This design was run with modified .lib files in place of the original ASAP7 PDK's. Gate delays, capacitances and power were changed (see the excerpt below), so these are not the results of the original ASAP7. The PDK's .lef, .gds and wire RC files are unchanged.

==> config.mk <==
export PLATFORM = asap7
export DESIGN_NAME = uart_irq_ctrl
export DESIGN_NICKNAME = d
export VERILOG_FILES = /design/src/rtl/uart_irq_pkg.sv /design/src/rtl/irq_sticky_cell.sv /design/src/rtl/uart_irq_ctrl.sv
export SDC_FILE = /design/constraint.sdc
export NUM_CORES = 1
export LEC_CHECK = 0
export BUFFER_PORTS_ARGS = -buffer_cell BUFx3_ASAP7_75t_R
export CORE_MARGIN = 2.5
export CORE_UTILIZATION = 41
export CORNER = WC
export DETAILED_ROUTE_END_ITERATION = 10
export MAX_ROUTING_LAYER = M5
export PLACE_DENSITY = 0.7
export SYNTH_ARGS = -nofsm -noshare
export SYNTH_HDL_FRONTEND = slang
export SYNTH_HIERARCHICAL = 1
export SYNTH_MINIMUM_KEEP_SIZE = 0
export SYNTH_SLANG_ARGS = --single-unit
export TNS_END_PERCENT = 20
export WC_NLDM_LIB_FILES = /design/modified/asap7sc7p5t_AO_RVT_SS_nldm_211120.lib /design/modified/asap7sc7p5t_INVBUF_RVT_SS_nldm_220122.lib /design/modified/asap7sc7p5t_OA_RVT_SS_nldm_211120.lib /design/modified/asap7sc7p5t_SIMPLE_RVT_SS_nldm_211120.lib /design/modified/asap7sc7p5t_SEQ_RVT_SS_nldm_220123.lib
==> constraint.sdc <==
# times in ps, capacitances in fF
create_clock -name clk -period 670 [get_ports clk]
set_input_delay 100.5 -clock clk [delete_from_list [all_inputs] [get_ports clk]]
set_output_delay 100.5 -clock clk [all_outputs]
set_load 0.5 [all_outputs]
==> src/rtl/uart_irq_pkg.sv <==
// rtl/uart_irq_pkg.sv - register map, source indices and default sticky mask for uart_irq_ctrl
package uart_irq_pkg;

    typedef enum logic [1:0] {
        ADDR_STATUS  = 2'd0,
        ADDR_ENABLE  = 2'd1,
        ADDR_PENDING = 2'd2,
        ADDR_MISS    = 2'd3
    } reg_addr_e;

    localparam int FE   = 0;
    localparam int CRCE = 1;
    localparam int ORE  = 2;
    localparam int NF   = 3;
    localparam int TXI  = 4;
    localparam int TBNF = 5;
    localparam int DR   = 6;

    // Error sources latch until software clears them; flow-control sources stay live.
    localparam logic [6:0] STICKY_DEFAULT = 7'b000_1111;

    localparam logic [7:0] MISS_MAX = 8'hFF;

endpackage

==> src/rtl/irq_sticky_cell.sv <==
// rtl/irq_sticky_cell.sv - one-bit rising-edge detector with set-wins W1C sticky flag
module irq_sticky_cell (
    input  logic clk,
    input  logic reset,
    input  logic src,
    input  logic clr,
    output logic flag,
    output logic miss
);

    logic src_q, src_d;
    logic flag_q, flag_d;
    logic rise;

    always_comb begin
        rise   = src & ~src_q;
        src_d  = src;
        flag_d = flag_q;
        if (clr) begin
            flag_d = 1'b0;
        end
        // A fresh event must never be lost to a racing software clear.
        if (rise) begin
            flag_d = 1'b1;
        end
    end

    always_ff @(posedge clk or posedge reset) begin
        if (reset) begin
            src_q  <= 1'b0;
            flag_q <= 1'b0;
        end else begin
            src_q  <= src_d;
            flag_q <= flag_d;
        end
    end

    assign flag = flag_q;
    assign miss = rise & flag_q;

endmodule

==> src/rtl/uart_irq_ctrl.sv <==
// rtl/uart_irq_ctrl.sv - UART interrupt status/enable controller with miss counter and registered irq
module uart_irq_ctrl
    import uart_irq_pkg::*;
#(
    parameter int              NSRC   = 7,
    parameter int              DW     = 8,
    parameter logic [NSRC-1:0] STICKY = STICKY_DEFAULT
) (
    input  logic            clk,
    input  logic            reset,
    input  logic [NSRC-1:0] src,
    input  logic            wrien,
    input  logic            rden,
    input  logic [1:0]      addr,
    input  logic [DW-1:0]   idata,
    output logic [DW-1:0]   odata,
    output logic            irq
);

    logic [NSRC-1:0] status;
    logic [NSRC-1:0] miss_vec;
    logic [NSRC-1:0] enable_q, enable_d;
    logic [7:0]      miss_q, miss_d;
    logic [DW-1:0]   odata_q, odata_d;
    logic            irq_q, irq_d;
    logic [DW-1:0]   rdata;
    logic            miss_inc;
    logic            unused_idata;

    assign unused_idata = ^idata;

    for (genvar i = 0; i < NSRC; i++) begin : g_bit
        if (STICKY[i]) begin : g_sticky
            logic clr;
            assign clr = wrien && (addr == ADDR_STATUS) && idata[i];
            irq_sticky_cell u_cell (
                .clk   (clk),
                .reset (reset),
                .src   (src[i]),
                .clr   (clr),
                .flag  (status[i]),
                .miss  (miss_vec[i])
            );
        end else begin : g_live
            logic live_q, live_d;
            always_comb begin
                live_d = src[i];
            end
            always_ff @(posedge clk or posedge reset) begin
                if (reset) begin
                    live_q <= 1'b0;
                end else begin
                    live_q <= live_d;
                end
            end
            assign status[i]   = live_q;
            assign miss_vec[i] = 1'b0;
        end
    end

    always_comb begin
        rdata = '0;
        case (addr)
            ADDR_STATUS:  rdata = DW'(status);
            ADDR_ENABLE:  rdata = DW'(enable_q);
            ADDR_PENDING: rdata = DW'(status & enable_q);
            default:      rdata = DW'(miss_q);
        endcase
    end

    always_comb begin
        miss_inc = |miss_vec;
        enable_d = enable_q;
        miss_d   = miss_q;
        odata_d  = odata_q;
        irq_d    = |(status & enable_q);

        if (wrien && (addr == ADDR_ENABLE)) begin
            enable_d = idata[NSRC-1:0];
        end

        // Clear-on-read keeps an event that lands in the read cycle.
        if (rden && (addr == ADDR_MISS)) begin
            miss_d = miss_inc ? 8'd1 : 8'd0;
        end else if (miss_inc && (miss_q != MISS_MAX)) begin
            miss_d = miss_q + 8'd1;
        end

        if (rden) begin
            odata_d = rdata;
        end
    end

    always_ff @(posedge clk or posedge reset) begin
        if (reset) begin
            enable_q <= '0;
            miss_q   <= '0;
            odata_q  <= '0;
            irq_q    <= 1'b0;
        end else begin
            enable_q <= enable_d;
            miss_q   <= miss_d;
            odata_q  <= odata_d;
            irq_q    <= irq_d;
        end
    end

    assign odata = odata_q;
    assign irq   = irq_q;

endmodule

==> asap7_excerpts/config.mk <==
# Some lines of asap7/config.mk
# The design's config.mk overrides what is set with ?=.
export DONT_USE_CELLS          = *x1p*_ASAP7* *xp*_ASAP7*
export DONT_USE_CELLS          += SDF* ICG*
export PLACE_DENSITY ?= 0.60
export MIN_ROUTING_LAYER       ?= M2
export MIN_CLK_ROUTING_LAYER   ?= M4
export MAX_ROUTING_LAYER       ?= M7
==> asap7_excerpts/tech.lef <==
# Some lines of asap7/lef/asap7_tech_1x_201209.lef
LAYER M1
  TYPE ROUTING ;
  DIRECTION VERTICAL ;
  PITCH 0.036 ;
  WIDTH 0.018 ;
END M1
LAYER M2
  TYPE ROUTING ;
  DIRECTION HORIZONTAL ;
  WIDTH 0.018 ;
  PITCH 0.045 0.036 ;
END M2
LAYER M3
  TYPE ROUTING ;
  DIRECTION VERTICAL ;
  PITCH 0.036 ;
  WIDTH 0.018 ;
END M3
LAYER M4
  TYPE ROUTING ;
  DIRECTION HORIZONTAL ;
  PITCH 0.048 ;
  WIDTH 0.024 ;
END M4
LAYER M5
  TYPE ROUTING ;
  DIRECTION VERTICAL ;
  PITCH 0.048 ;
  WIDTH 0.024 ;
END M5
LAYER M6
  TYPE ROUTING ;
  DIRECTION HORIZONTAL ;
  PITCH 0.064 ;
  WIDTH 0.032 ;
END M6
LAYER M7
  TYPE ROUTING ;
  DIRECTION VERTICAL ;
  PITCH 0.064 ;
  WIDTH 0.032 ;
  TYPE ROUTING ;
  DIRECTION VERTICAL ;
END M7
# Some lines of asap7/lef/asap7sc7p5t_28_R_1x_220121a.lef
SITE asap7sc7p5t
  CLASS CORE ;
  SIZE 0.054 BY 0.270 ;
END asap7sc7p5t
==> asap7_excerpts/setRC.tcl <==
# Some lines of asap7/setRC.tcl
# kohm/um and fF/um, for estimates until the routed wires are extracted.
set_layer_rc -layer M2 -resistance 4.62311E-02 -capacitance 1.84542E-01
set_layer_rc -layer M3 -resistance 3.63251E-02 -capacitance 1.53955E-01
set_layer_rc -layer M4 -resistance 2.03083E-02 -capacitance 1.89434E-01
set_layer_rc -layer M5 -resistance 1.93005E-02 -capacitance 1.71593E-01
set_layer_rc -layer M6 -resistance 1.18619E-02 -capacitance 1.76146E-01
set_layer_rc -layer M7 -resistance 1.25311E-02 -capacitance 1.47030E-01
set_wire_rc -signal -resistance 3.23151E-02 -capacitance 1.73323E-01
set_wire_rc -clock -resistance 5.13971E-02 -capacitance 1.44549E-01
==> asap7_excerpts/modified/cells.lib <==
/* modified .lib (not the original values) */
/* An excerpt, not the whole library; the values are the modified ones that the flow read. It holds,
   for a selection of cell families, the type with the most total area after synthesis. Some cells
   of the worst setup path after layout are included. Some of that path's arcs have their delay
   table, with only the index points near the path's slews and loads. The other tables are samples,
   cut to their first index points. All files have the units and conditions of the first. Other
   cells, attributes and tables are omitted. */
/* /design/modified/asap7sc7p5t_AO_RVT_SS_nldm_211120.lib (modified) */
library (asap7sc7p5t_AO_RVT_SS_nldm_211120) {
  delay_model : table_lookup;
  capacitive_load_unit (1,ff);
  leakage_power_unit : "1pW";
  time_unit : "1ps";
  voltage_unit : "1V";
  nom_voltage : 0.63;
  lu_table_template (delay_template_7x7_x1) {
    variable_1 : input_net_transition;
    variable_2 : total_output_net_capacitance;
  }
  cell (AO21x1_ASAP7_75t_R) {
    area : 0.08748;
    leakage_power () {
      value : 1292.41;
    }
    pin (Y) {
      direction : output;
      function : "(A1 * A2) + (B)";
    }
    pin (A1) {
      direction : input;
      capacitance : 0.591682;
    }
    pin (A2) {
      direction : input;
      capacitance : 0.60749;
    }
    pin (B) {
      direction : input;
      capacitance : 0.608512;
    }
  }
  cell (AOI21x1_ASAP7_75t_R) {
    area : 0.11664;
    pin (Y) {
      direction : output;
      function : "(!A1 * !B) + (!A2 * !B)";
      timing () {
        related_pin : "A2";
        timing_sense : negative_unate;
        timing_type : combinational;
        cell_rise (delay_template_7x7_x1) {
          index_1 ("40, 80, 160");
          index_2 ("0.72, 1.44");
          values ( \
            "28.0958, 34.6826", \
            "34.7875, 42.9994", \
            "43.5798, 53.7768" \
          );
        }
      }
    }
    pin (A1) {
      direction : input;
      capacitance : 1.18387;
    }
    pin (A2) {
      direction : input;
      capacitance : 1.01815;
    }
    pin (B) {
      direction : input;
      capacitance : 1.2263;
    }
  }
}
/* /design/modified/asap7sc7p5t_INVBUF_RVT_SS_nldm_220122.lib (modified) */
library (asap7sc7p5t_INVBUF_RVT_SS_nldm_211120) {
  lu_table_template (delay_template_7x7_x1) {
    variable_1 : input_net_transition;
    variable_2 : total_output_net_capacitance;
  }
  power_lut_template (power_template_7x7_x1) {
    variable_1 : input_transition_time;
    variable_2 : total_output_net_capacitance;
  }
  cell (BUFx3_ASAP7_75t_R) {
    area : 0.08748;
    leakage_power () {
      value : 1951.91;
    }
    pin (Y) {
      direction : output;
      function : "A";
      timing () {
        related_pin : "A";
        timing_sense : positive_unate;
        timing_type : combinational;
        cell_rise (delay_template_7x7_x1) {
          index_1 ("5, 10, 20");
          index_2 ("1.44, 2.88, 5.76");
          values ( \
            "40.6311, 47.7281, 60.3076", \
            "43.9634, 51.0302, 63.6339", \
            "51.029, 58.0489, 70.6352" \
          );
        }
      }
    }
    pin (A) {
      direction : input;
      capacitance : 0.846298;
    }
  }
  cell (INVx1_ASAP7_75t_R) {
    area : 0.04374;
    leakage_power () {
      value : 424.295;
    }
    pin (Y) {
      direction : output;
      function : "!A";
      internal_power () {
        related_pin : "A";
        rise_power (power_template_7x7_x1) {
          index_1 ("5, 10, 20");
          index_2 ("0.72, 1.44");
          values ( \
            "0.13423, 0.136302", \
            "0.130393, 0.133346", \
            "0.125996, 0.128038" \
          );
        }
      }
    }
    pin (A) {
      direction : input;
      capacitance : 0.648218;
    }
  }
  cell (INVx3_ASAP7_75t_R) {
    area : 0.0729;
    pin (Y) {
      direction : output;
      function : "!A";
      timing () {
        related_pin : "A";
        timing_sense : negative_unate;
        timing_type : combinational;
        cell_rise (delay_template_7x7_x1) {
          index_1 ("40, 80");
          index_2 ("1.44, 2.88");
          values ( \
            "20.1757, 26.6437", \
            "26.3084, 35.2894" \
          );
        }
        cell_fall (delay_template_7x7_x1) {
          index_1 ("80, 160, 320");
          index_2 ("1.44, 2.88");
          values ( \
            "24.1908, 31.8124", \
            "32.4866, 43.113", \
            "43.4199, 58.2333" \
          );
        }
      }
    }
    pin (A) {
      direction : input;
      capacitance : 1.83923;
    }
  }
}
/* /design/modified/asap7sc7p5t_OA_RVT_SS_nldm_211120.lib (modified) */
library (asap7sc7p5t_OA_RVT_SS_nldm_211120) {
  lu_table_template (delay_template_7x7_x1) {
    variable_1 : input_net_transition;
    variable_2 : total_output_net_capacitance;
  }
  power_lut_template (power_template_7x7_x1) {
    variable_1 : input_transition_time;
    variable_2 : total_output_net_capacitance;
  }
  cell (OAI22x1_ASAP7_75t_R) {
    area : 0.1458;
    leakage_power () {
      value : 1565.93;
    }
    pin (Y) {
      direction : output;
      function : "(!A1 * !A2) + (!B1 * !B2)";
      timing () {
        related_pin : "A1";
        timing_sense : negative_unate;
        timing_type : combinational;
        cell_rise (delay_template_7x7_x1) {
          index_1 ("5, 10, 20");
          index_2 ("0.72, 1.44");
          values ( \
            "22.1012, 28.9406", \
            "23.8137, 30.7275", \
            "27.1914, 34.0715" \
          );
        }
      }
      internal_power () {
        related_pin : "B2";
        when : "(!A1 * A2 * !B1)";
        rise_power (power_template_7x7_x1) {
          index_1 ("5, 10");
          index_2 ("0.72, 1.44, 2.88");
          values ( \
            "0.420879, 0.422213, 0.423401", \
            "0.415748, 0.416429, 0.419322" \
          );
        }
      }
    }
    pin (A1) {
      direction : input;
      capacitance : 1.31188;
    }
    pin (A2) {
      direction : input;
      capacitance : 1.49597;
    }
    pin (B1) {
      direction : input;
      capacitance : 1.19723;
    }
    pin (B2) {
      direction : input;
      capacitance : 1.38117;
    }
  }
}
/* /design/modified/asap7sc7p5t_SIMPLE_RVT_SS_nldm_211120.lib (modified) */
library (asap7sc7p5t_SIMPLE_RVT_SS_nldm_211120) {
  lu_table_template (delay_template_7x7_x1) {
    variable_1 : input_net_transition;
    variable_2 : total_output_net_capacitance;
  }
  cell (AND3x1_ASAP7_75t_R) {
    area : 0.08748;
    leakage_power () {
      value : 1311.79;
    }
    pin (Y) {
      direction : output;
      function : "(A * B * C)";
    }
    pin (A) {
      direction : input;
      capacitance : 0.663888;
    }
    pin (B) {
      direction : input;
      capacitance : 0.618471;
    }
    pin (C) {
      direction : input;
      capacitance : 0.617515;
    }
  }
  cell (AND3x2_ASAP7_75t_R) {
    area : 0.10206;
    pin (Y) {
      direction : output;
      function : "(A * B * C)";
      timing () {
        related_pin : "C";
        timing_sense : positive_unate;
        timing_type : combinational;
        cell_rise (delay_template_7x7_x1) {
          index_1 ("20, 40");
          index_2 ("1.44, 2.88");
          values ( \
            "81.0308, 93.0595", \
            "88.0592, 99.8173" \
          );
        }
      }
    }
    pin (A) {
      direction : input;
      capacitance : 0.663162;
    }
    pin (B) {
      direction : input;
      capacitance : 0.616473;
    }
    pin (C) {
      direction : input;
      capacitance : 0.656089;
    }
  }
  cell (NAND2x1_ASAP7_75t_R) {
    area : 0.08748;
    leakage_power () {
      value : 601.741;
    }
    pin (Y) {
      direction : output;
      function : "(!A) + (!B)";
      timing () {
        related_pin : "A";
        timing_sense : negative_unate;
        timing_type : combinational;
        cell_rise (delay_template_7x7_x1) {
          index_1 ("5, 10, 20");
          index_2 ("0.72, 1.44");
          values ( \
            "19.776, 26.0467", \
            "21.9483, 28.2728", \
            "26.6221, 32.9082" \
          );
        }
      }
    }
    pin (A) {
      direction : input;
      capacitance : 1.06363;
    }
    pin (B) {
      direction : input;
      capacitance : 1.06311;
    }
  }
  cell (NOR2x1_ASAP7_75t_R) {
    area : 0.08748;
    leakage_power () {
      value : 1122.6;
    }
    pin (Y) {
      direction : output;
      function : "(!A * !B)";
      timing () {
        related_pin : "A";
        timing_sense : negative_unate;
        timing_type : combinational;
        cell_rise (delay_template_7x7_x1) {
          index_1 ("5, 10, 20");
          index_2 ("0.72, 1.44, 2.88");
          values ( \
            "20.3593, 27.1484, 40.5785", \
            "22.7421, 29.5816, 43.0669", \
            "26.8672, 33.7578, 47.3252" \
          );
        }
      }
    }
    pin (A) {
      direction : input;
      capacitance : 0.996617;
    }
    pin (B) {
      direction : input;
      capacitance : 1.01299;
    }
  }
  cell (OR2x2_ASAP7_75t_R) {
    area : 0.08748;
    leakage_power () {
      value : 2193.59;
    }
    pin (Y) {
      direction : output;
      function : "(A) + (B)";
    }
    pin (A) {
      direction : input;
      capacitance : 0.55818;
    }
    pin (B) {
      direction : input;
      capacitance : 0.574449;
    }
  }
  cell (OR4x1_ASAP7_75t_R) {
    area : 0.10206;
    pin (Y) {
      direction : output;
      function : "(A) + (B) + (C) + (D)";
      timing () {
        related_pin : "C";
        timing_sense : positive_unate;
        timing_type : combinational;
        cell_rise (delay_template_7x7_x1) {
          index_1 ("10, 20, 40");
          index_2 ("1.44, 2.88, 5.76");
          values ( \
            "46.3518, 62.3749, 93.7871", \
            "52.5641, 68.6, 100.038", \
            "63.1798, 79.2551, 110.691" \
          );
        }
        cell_fall (delay_template_7x7_x1) {
          index_1 ("80, 160, 320");
          index_2 ("0.72, 1.44");
          values ( \
            "115.873, 126.699", \
            "130.897, 142.229", \
            "155.613, 167.758" \
          );
        }
      }
    }
    pin (A) {
      direction : input;
      capacitance : 0.653706;
    }
    pin (B) {
      direction : input;
      capacitance : 0.601658;
    }
    pin (C) {
      direction : input;
      capacitance : 0.596907;
    }
    pin (D) {
      direction : input;
      capacitance : 0.619436;
    }
  }
  cell (TIEHIx1_ASAP7_75t_R) {
    area : 0.04374;
    leakage_power () {
      value : 0.82382;
    }
    pin (H) {
      direction : output;
      function : "1";
    }
  }
}
/* /design/modified/asap7sc7p5t_SEQ_RVT_SS_nldm_220123.lib (modified) */
library (asap7sc7p5t_SEQ_RVT_SS_nldm_220123) {
  lu_table_template (delay_template_7x7) {
    variable_1 : input_net_transition;
    variable_2 : total_output_net_capacitance;
  }
  power_lut_template (passive_power_template_7x1) {
    variable_1 : input_transition_time;
  }
  cell (DFFASRHQNx1_ASAP7_75t_R) {
    area : 0.37908;
    leakage_power () {
      value : 2522.77;
    }
    pin (QN) {
      direction : output;
      function : "IQN";
      timing () {
        related_pin : "CLK";
        timing_sense : non_unate;
        timing_type : rising_edge;
        cell_fall (delay_template_7x7) {
          index_1 ("80, 160");
          index_2 ("1.44, 2.88, 5.76");
          values ( \
            "166.383, 187.278, 217.489", \
            "189.411, 210.298, 240.514" \
          );
        }
      }
    }
    pin (CLK) {
      direction : input;
      capacitance : 0.468701;
      internal_power () {
        when : "(!D * !RESETN * !SETN * !QN)";
        rise_power (passive_power_template_7x1) {
          index_1 ("5, 10, 20");
          values ( \
            "0.225004, 0.223338, 0.220698" \
          );
        }
      }
    }
    pin (D) {
      direction : input;
      capacitance : 0.570036;
    }
    pin (RESETN) {
      direction : input;
      capacitance : 0.760347;
    }
    pin (SETN) {
      direction : input;
      capacitance : 1.10852;
    }
    ff (IQN,IQNN) {
      clear : "!SETN";
      clocked_on : "CLK";
      next_state : "!D";
      preset : "!RESETN";
    }
  }
}
Results with the modified .lib:
# The excerpt's cells in the synthesized netlist
[synth_cell_usage]
columns = ["cell", "n", "total_area_um2"]
rows = [
  ["DFFASRHQNx1", 35, 13.268],
  ["OAI22x1", 15, 2.187],
  ["INVx1", 28, 1.225],
  ["NAND2x1", 11, 0.962],
  ["AO21x1", 10, 0.875],
  ["AND3x1", 7, 0.612],
  ["AND3x2", 5, 0.510],
  ["NOR2x1", 4, 0.350],
  ["OR2x2", 4, 0.350],
  ["OR4x1", 3, 0.306],
  ["INVx3", 4, 0.292],
  ["BUFx3", 3, 0.262],
  ["TIEHIx1", 5, 0.219],
  ["AOI21x1", 1, 0.117],
  ["types not in the excerpt (14)", 41, 4.651],
  ["all cells", 176, 26.186],
]

# Worst setup path after layout, arc by arc
# Extracted parasitics: loads include the wires, and delays are computed at the effective capacitance, not at the whole load.
[layout_launch]
path_type = "register -> register"
launch_clk_at_ps = 169.5
[layout_arcs]
columns = ["cell", "pins", "edges", "input_wire_delay_ps", "input_transition_ps", "fanout", "output_load_fF", "cell_delay_ps", "out_arrival_ps"]
rows = [
  ["DFFASRHQNx1", "CLK->QN", "rise->fall", 0.0, 99.7, 1, 1.92, 179.0, 348.5],
  ["INVx3", "A->Y", "fall->rise", 0.2, 74.6, 2, 1.51, 25.9, 374.5],
  ["AND3x2", "C->Y", "rise->rise", 0.1, 31.4, 1, 0.74, 79.3, 453.9],
  ["OR4x1", "C->Y", "rise->rise", 0.1, 33.4, 3, 3.57, 83.0, 537.0],
  ["INVx3", "A->Y", "rise->fall", 0.4, 97.7, 2, 1.47, 26.2, 563.5],
  ["OR5x1", "A->Y", "fall->fall", 0.1, 29.1, 3, 3.36, 141.7, 705.3],
  ["OR4x1", "C->Y", "fall->fall", 0.4, 95.9, 1, 1.18, 125.9, 831.7],
  ["AOI21x1", "A2->Y", "fall->rise", 0.1, 48.1, 1, 0.84, 30.6, 862.3],
]
[layout_path_end]
arrival_ps = 862.4
t_required_ps = 792.5
path_slack_ps = -69.9

Results with the modified .lib:
==> qor.csv <==
stage,metric,value,unit
finish,Fill cells,310,
synth,cell taking the most area after synthesis,DFFASRHQNx1,
worst_setup_path,Startpoint Class,flop,
routing,WL M2,180,um
pwr,Comb pwr share,35.3,%
routing,wire per inst,1.554,um
timing,Period minus WS final,739.9,ps
pwr,Pint,94.80,uW
synth,Syn Inst Count,176,
grt,vias in the first global route,1783,
clocking,Clock transition at path regs,100,ps
clocking,# resized after CTS,0,
routing,final wirelength,505,um
finish,area of the multi-input gates,10.38,um2
placement,GPL Wtd Cong,0.5803,
clocking,clock root cell,BUFx2,
routing,DRT antenna net count,0,
floorplan,initial core utilization,43.64,%
finish,post-layout util,56.71,%
synth,Ys Warns,36,
grt,largest net degree at the start of global routing,28,
routing,Avg Vias per Cell,5.695,
timing,worst slew pin tran,242.8,ps
synth,"Primary FF master, synth",DFFASRHQNx1,
worst_hold_path,class of the most critical hold timing path,in2reg,
floorplan,die area,168.8,um2
timing,clk_skew,16.38,ps
grt,"Remaining Overflow, GRT",0,
clocking,clock sink total,35,
synth,most frequent cell after synthesis,DFFASRHQNx1,
timing,RSZ-0062 raised after global routing,yes,
worst_setup_path,"Data arrival, critical path",862,ps
finish,"non-filler cells, final",325,
finish,P&R area growth vs syn,29.95,%
synth,sequential-to-total area share from yosys stat,50.67,%
synth,"flops & latches, synth",35,
timing,Rel. slew slack,24.14,%
clocking,H-tree depth,2,
synth,area share of the largest cell type after synthesis,50.67,%
synth,most frequent cells after synthesis,"DFFASRHQNx1 (35), INVx1 (28), OAI22x1 (15), OA21x2 (13), NAND2x1 (11)",
synth,"Cell Area, Synth",26.19,um2
worst_setup_path,Critical Path Fanout Max,3,
floorplan,Site Rows,28,
pwr,clock share of power,19.4,%
worst_setup_path,CP Capture Type,flop,
grt,first-pass GRT wire length,825,um
clocking,CTS tree,done,
timing,Slew Limit Fails,0,
floorplan,IO Pins,30,
worst_setup_path,kind of critical path,reg2reg,
routing,M4 routed WL,55,um
synth,dominant cells by area after synthesis,"DFFASRHQNx1 (51%), OAI22x1 (8.4%), OA21x2 (5.1%)",
placement,Detail Placement HPWL,393.1,um
timing,post-route setup slack,-69.94,ps
worst_setup_path,WP data required,792,ps
clocking,Worst-Skew Late Latency,170,ps
timing,Fin. Hold Viols,0,
routing,Detailed Routing Iterations Pass 1,4,
finish,Reg area,13.27,um2
outcome,failing checks,setup timing,
grt,Tot GR Track Use,4.927,%
pwr,Sw Ratio,33.62,%
finish,n_diodes,0,
clocking,Clock Path Buffers,2,
placement,post-placement cell count,298,
outcome,status,finished with violations,
pwr,Lkg Pwr,0.2139,uW
synth,Netlist cell types,28,
pwr,sequential power share,45.4,%
placement,Port-buffer cells,28,
floorplan,DIE WIDTH,12.99,um
routing,DRC violations left,0,
routing,via count of the routed design,1851,
pwr,VDD IR max,1.141,mV
routing,Detail Route M3 WL,244,um
timing,Fmax,1.351,GHz
routing,Iter 0 DRT Violations,74,
pwr,Power Dens Cells,4206,nW/um2
timing,setup TNS,-161.9,ps
timing,"Setup violations, final",6,
pwr,Sw Pwr,48.11,uW
synth,synthesized area per cell,0.1488,um2
job,total of max-cap violations,0,
floorplan,core box area,60.01,um2
clocking,TritonCTS Buffers,5,
finish,Nets,291,
timing,period utilization,110.4,%
placement,setup slack at placement,-53.99,ps
finish,share of layout cells above drive strength 1,37.55,%
synth,ys async rst share,100.0,%
floorplan,die boundary height,12.99,um
-- registers in the layout, summed over array words and instances, names as in the netlist --
name                         flops
miss_q                           8
irq                              1
enable_q                         7
g_bit.g_sticky.u_cell/flag       4
odata                            8
g_bit.g_sticky.u_cell/src_q      4
g_bit.g_live.live_q              3
-- worst max-delay path: stages (launching register included) --
cell and delay [ps]:
DFFASRHQNx1 179, INVx3 26, AND3x2 79, OR4x1 83, INVx3 26, OR5x1 142
OR4x1 126, AOI21x1 31
-- kinds of logic (layout without fill, tap and decap cells) --
logic type / count (synthesis) / in the layout / share of synthesized area (%)
compound gates: 52 / 52 / 23.89
simple gates: 43 / 43 / 15.76
buf+inv: 41 / 104 / 8.853
flops: 35 / 35 / 50.67
other cells: 5 / 35 / 0.8352
-- area by class of cell --
type | instances | share of cell area [%]
Clock buffer | 5 | 1.071
Tie cell | 35 | 4.499
Multi-Input combinational cell | 95 | 30.51
Sequential cell | 35 | 38.99
Tap cell | 56 | 4.799
Inverter | 33 | 4.713
Timing Repair Buffer | 65 | 15.17
Clock inverter | 1 | 0.2571
-- metrics by stage --
step / cell area, um2 / hold WS (ps) / power (uW)
6_report: 34.03 / 17.67 / 143.1
2_1_floorplan: 27.54 / 68.22 / 101.4
3_3_place_gp: 32.05 / 119.5 / 114.1
4_1_cts: 34.03 / 10.94 / 143.7
5_1_grt: 34.03 / 4.662 / 148.0
3_5_place_dp: 32.05 / 119.5 / 114.3
-- layer usage --
metal | track usage (%) | up-vias | part of all wire, %
M7 | - | - | 0
M6 | - | 0 | 0
M5 | 1.457 | 0 | 5.0
M4 | 2.216 | 20 | 11
M3 | 7.409 | 71 | 48
M2 | 7.435 | 1017 | 36
M1 | - | 743 | -
-- worst paths after layout --
path | startpoint | endpoint | slack, ps | cells after the start
setup / recovery | g_bit[0].g_sticky.u_cell/flag | miss_q[7] | -70 | 7
hold / removal | src[2] | g_bit[2].g_sticky.u_cell/flag | 18 | 3
setup reg to reg | g_bit[0].g_sticky.u_cell/flag | miss_q[7] | -70 | 7
hold reg to reg | odata[7] | odata[7] | 128 | 1
max in group asynchronous | reset | odata[1] | 560 | 3
min in group asynchronous | reset | enable_q[0] | 21 | 3
-- timing repair --
item,in CTS,in global routing
pin swaps,6,2
endpoints found under the setup margin,6,7
hold endpoints to repair,51,0
hold buffers,21,0
setup buffers,0,0
-- placed cells by master (no fill, tap or decap), types with 2 or more instances in the layout --
cell type    synthesis  final
OAI22x1             15     15
OR2x2                4      4
AO21x1              10     10
AND3x1               7      7
OR3x1                2      2
OAI21x1              5      5
NAND3x1              2      2
OA21x2              13     13
OR4x1                3      3
DFFASRHQNx1         35     35
BUFx3                3     29
AND4x1               3      3
BUFx2                3     41
TIEHIx1              5     35
NAND2x1             11     11
AOI211x1             2      2
INVx3                4      5
INVx1               28     27
OR5x1                2      2
NOR2x1               4      4
AO22x1               4      4
AND3x2               5      5
-- power groups by stage --
| stage | registers, uW | logic (uW) | clock network (uW) |
|---|---|---|---|
| 2_1_floorplan | 65.6 | 35.8 | 0 |
| 3_3_place_gp | 66.2 | 47.9 | 0 |
| 3_5_place_dp | 66.2 | 48.1 | 0 |
| 4_1_cts | 64.9 | 50.7 | 28.1 |
| 5_1_grt | 65.7 | 52.6 | 29.7 |
| 6_report | 65.0 | 50.5 | 27.7 |
Power figures use the tool's default switching activity.
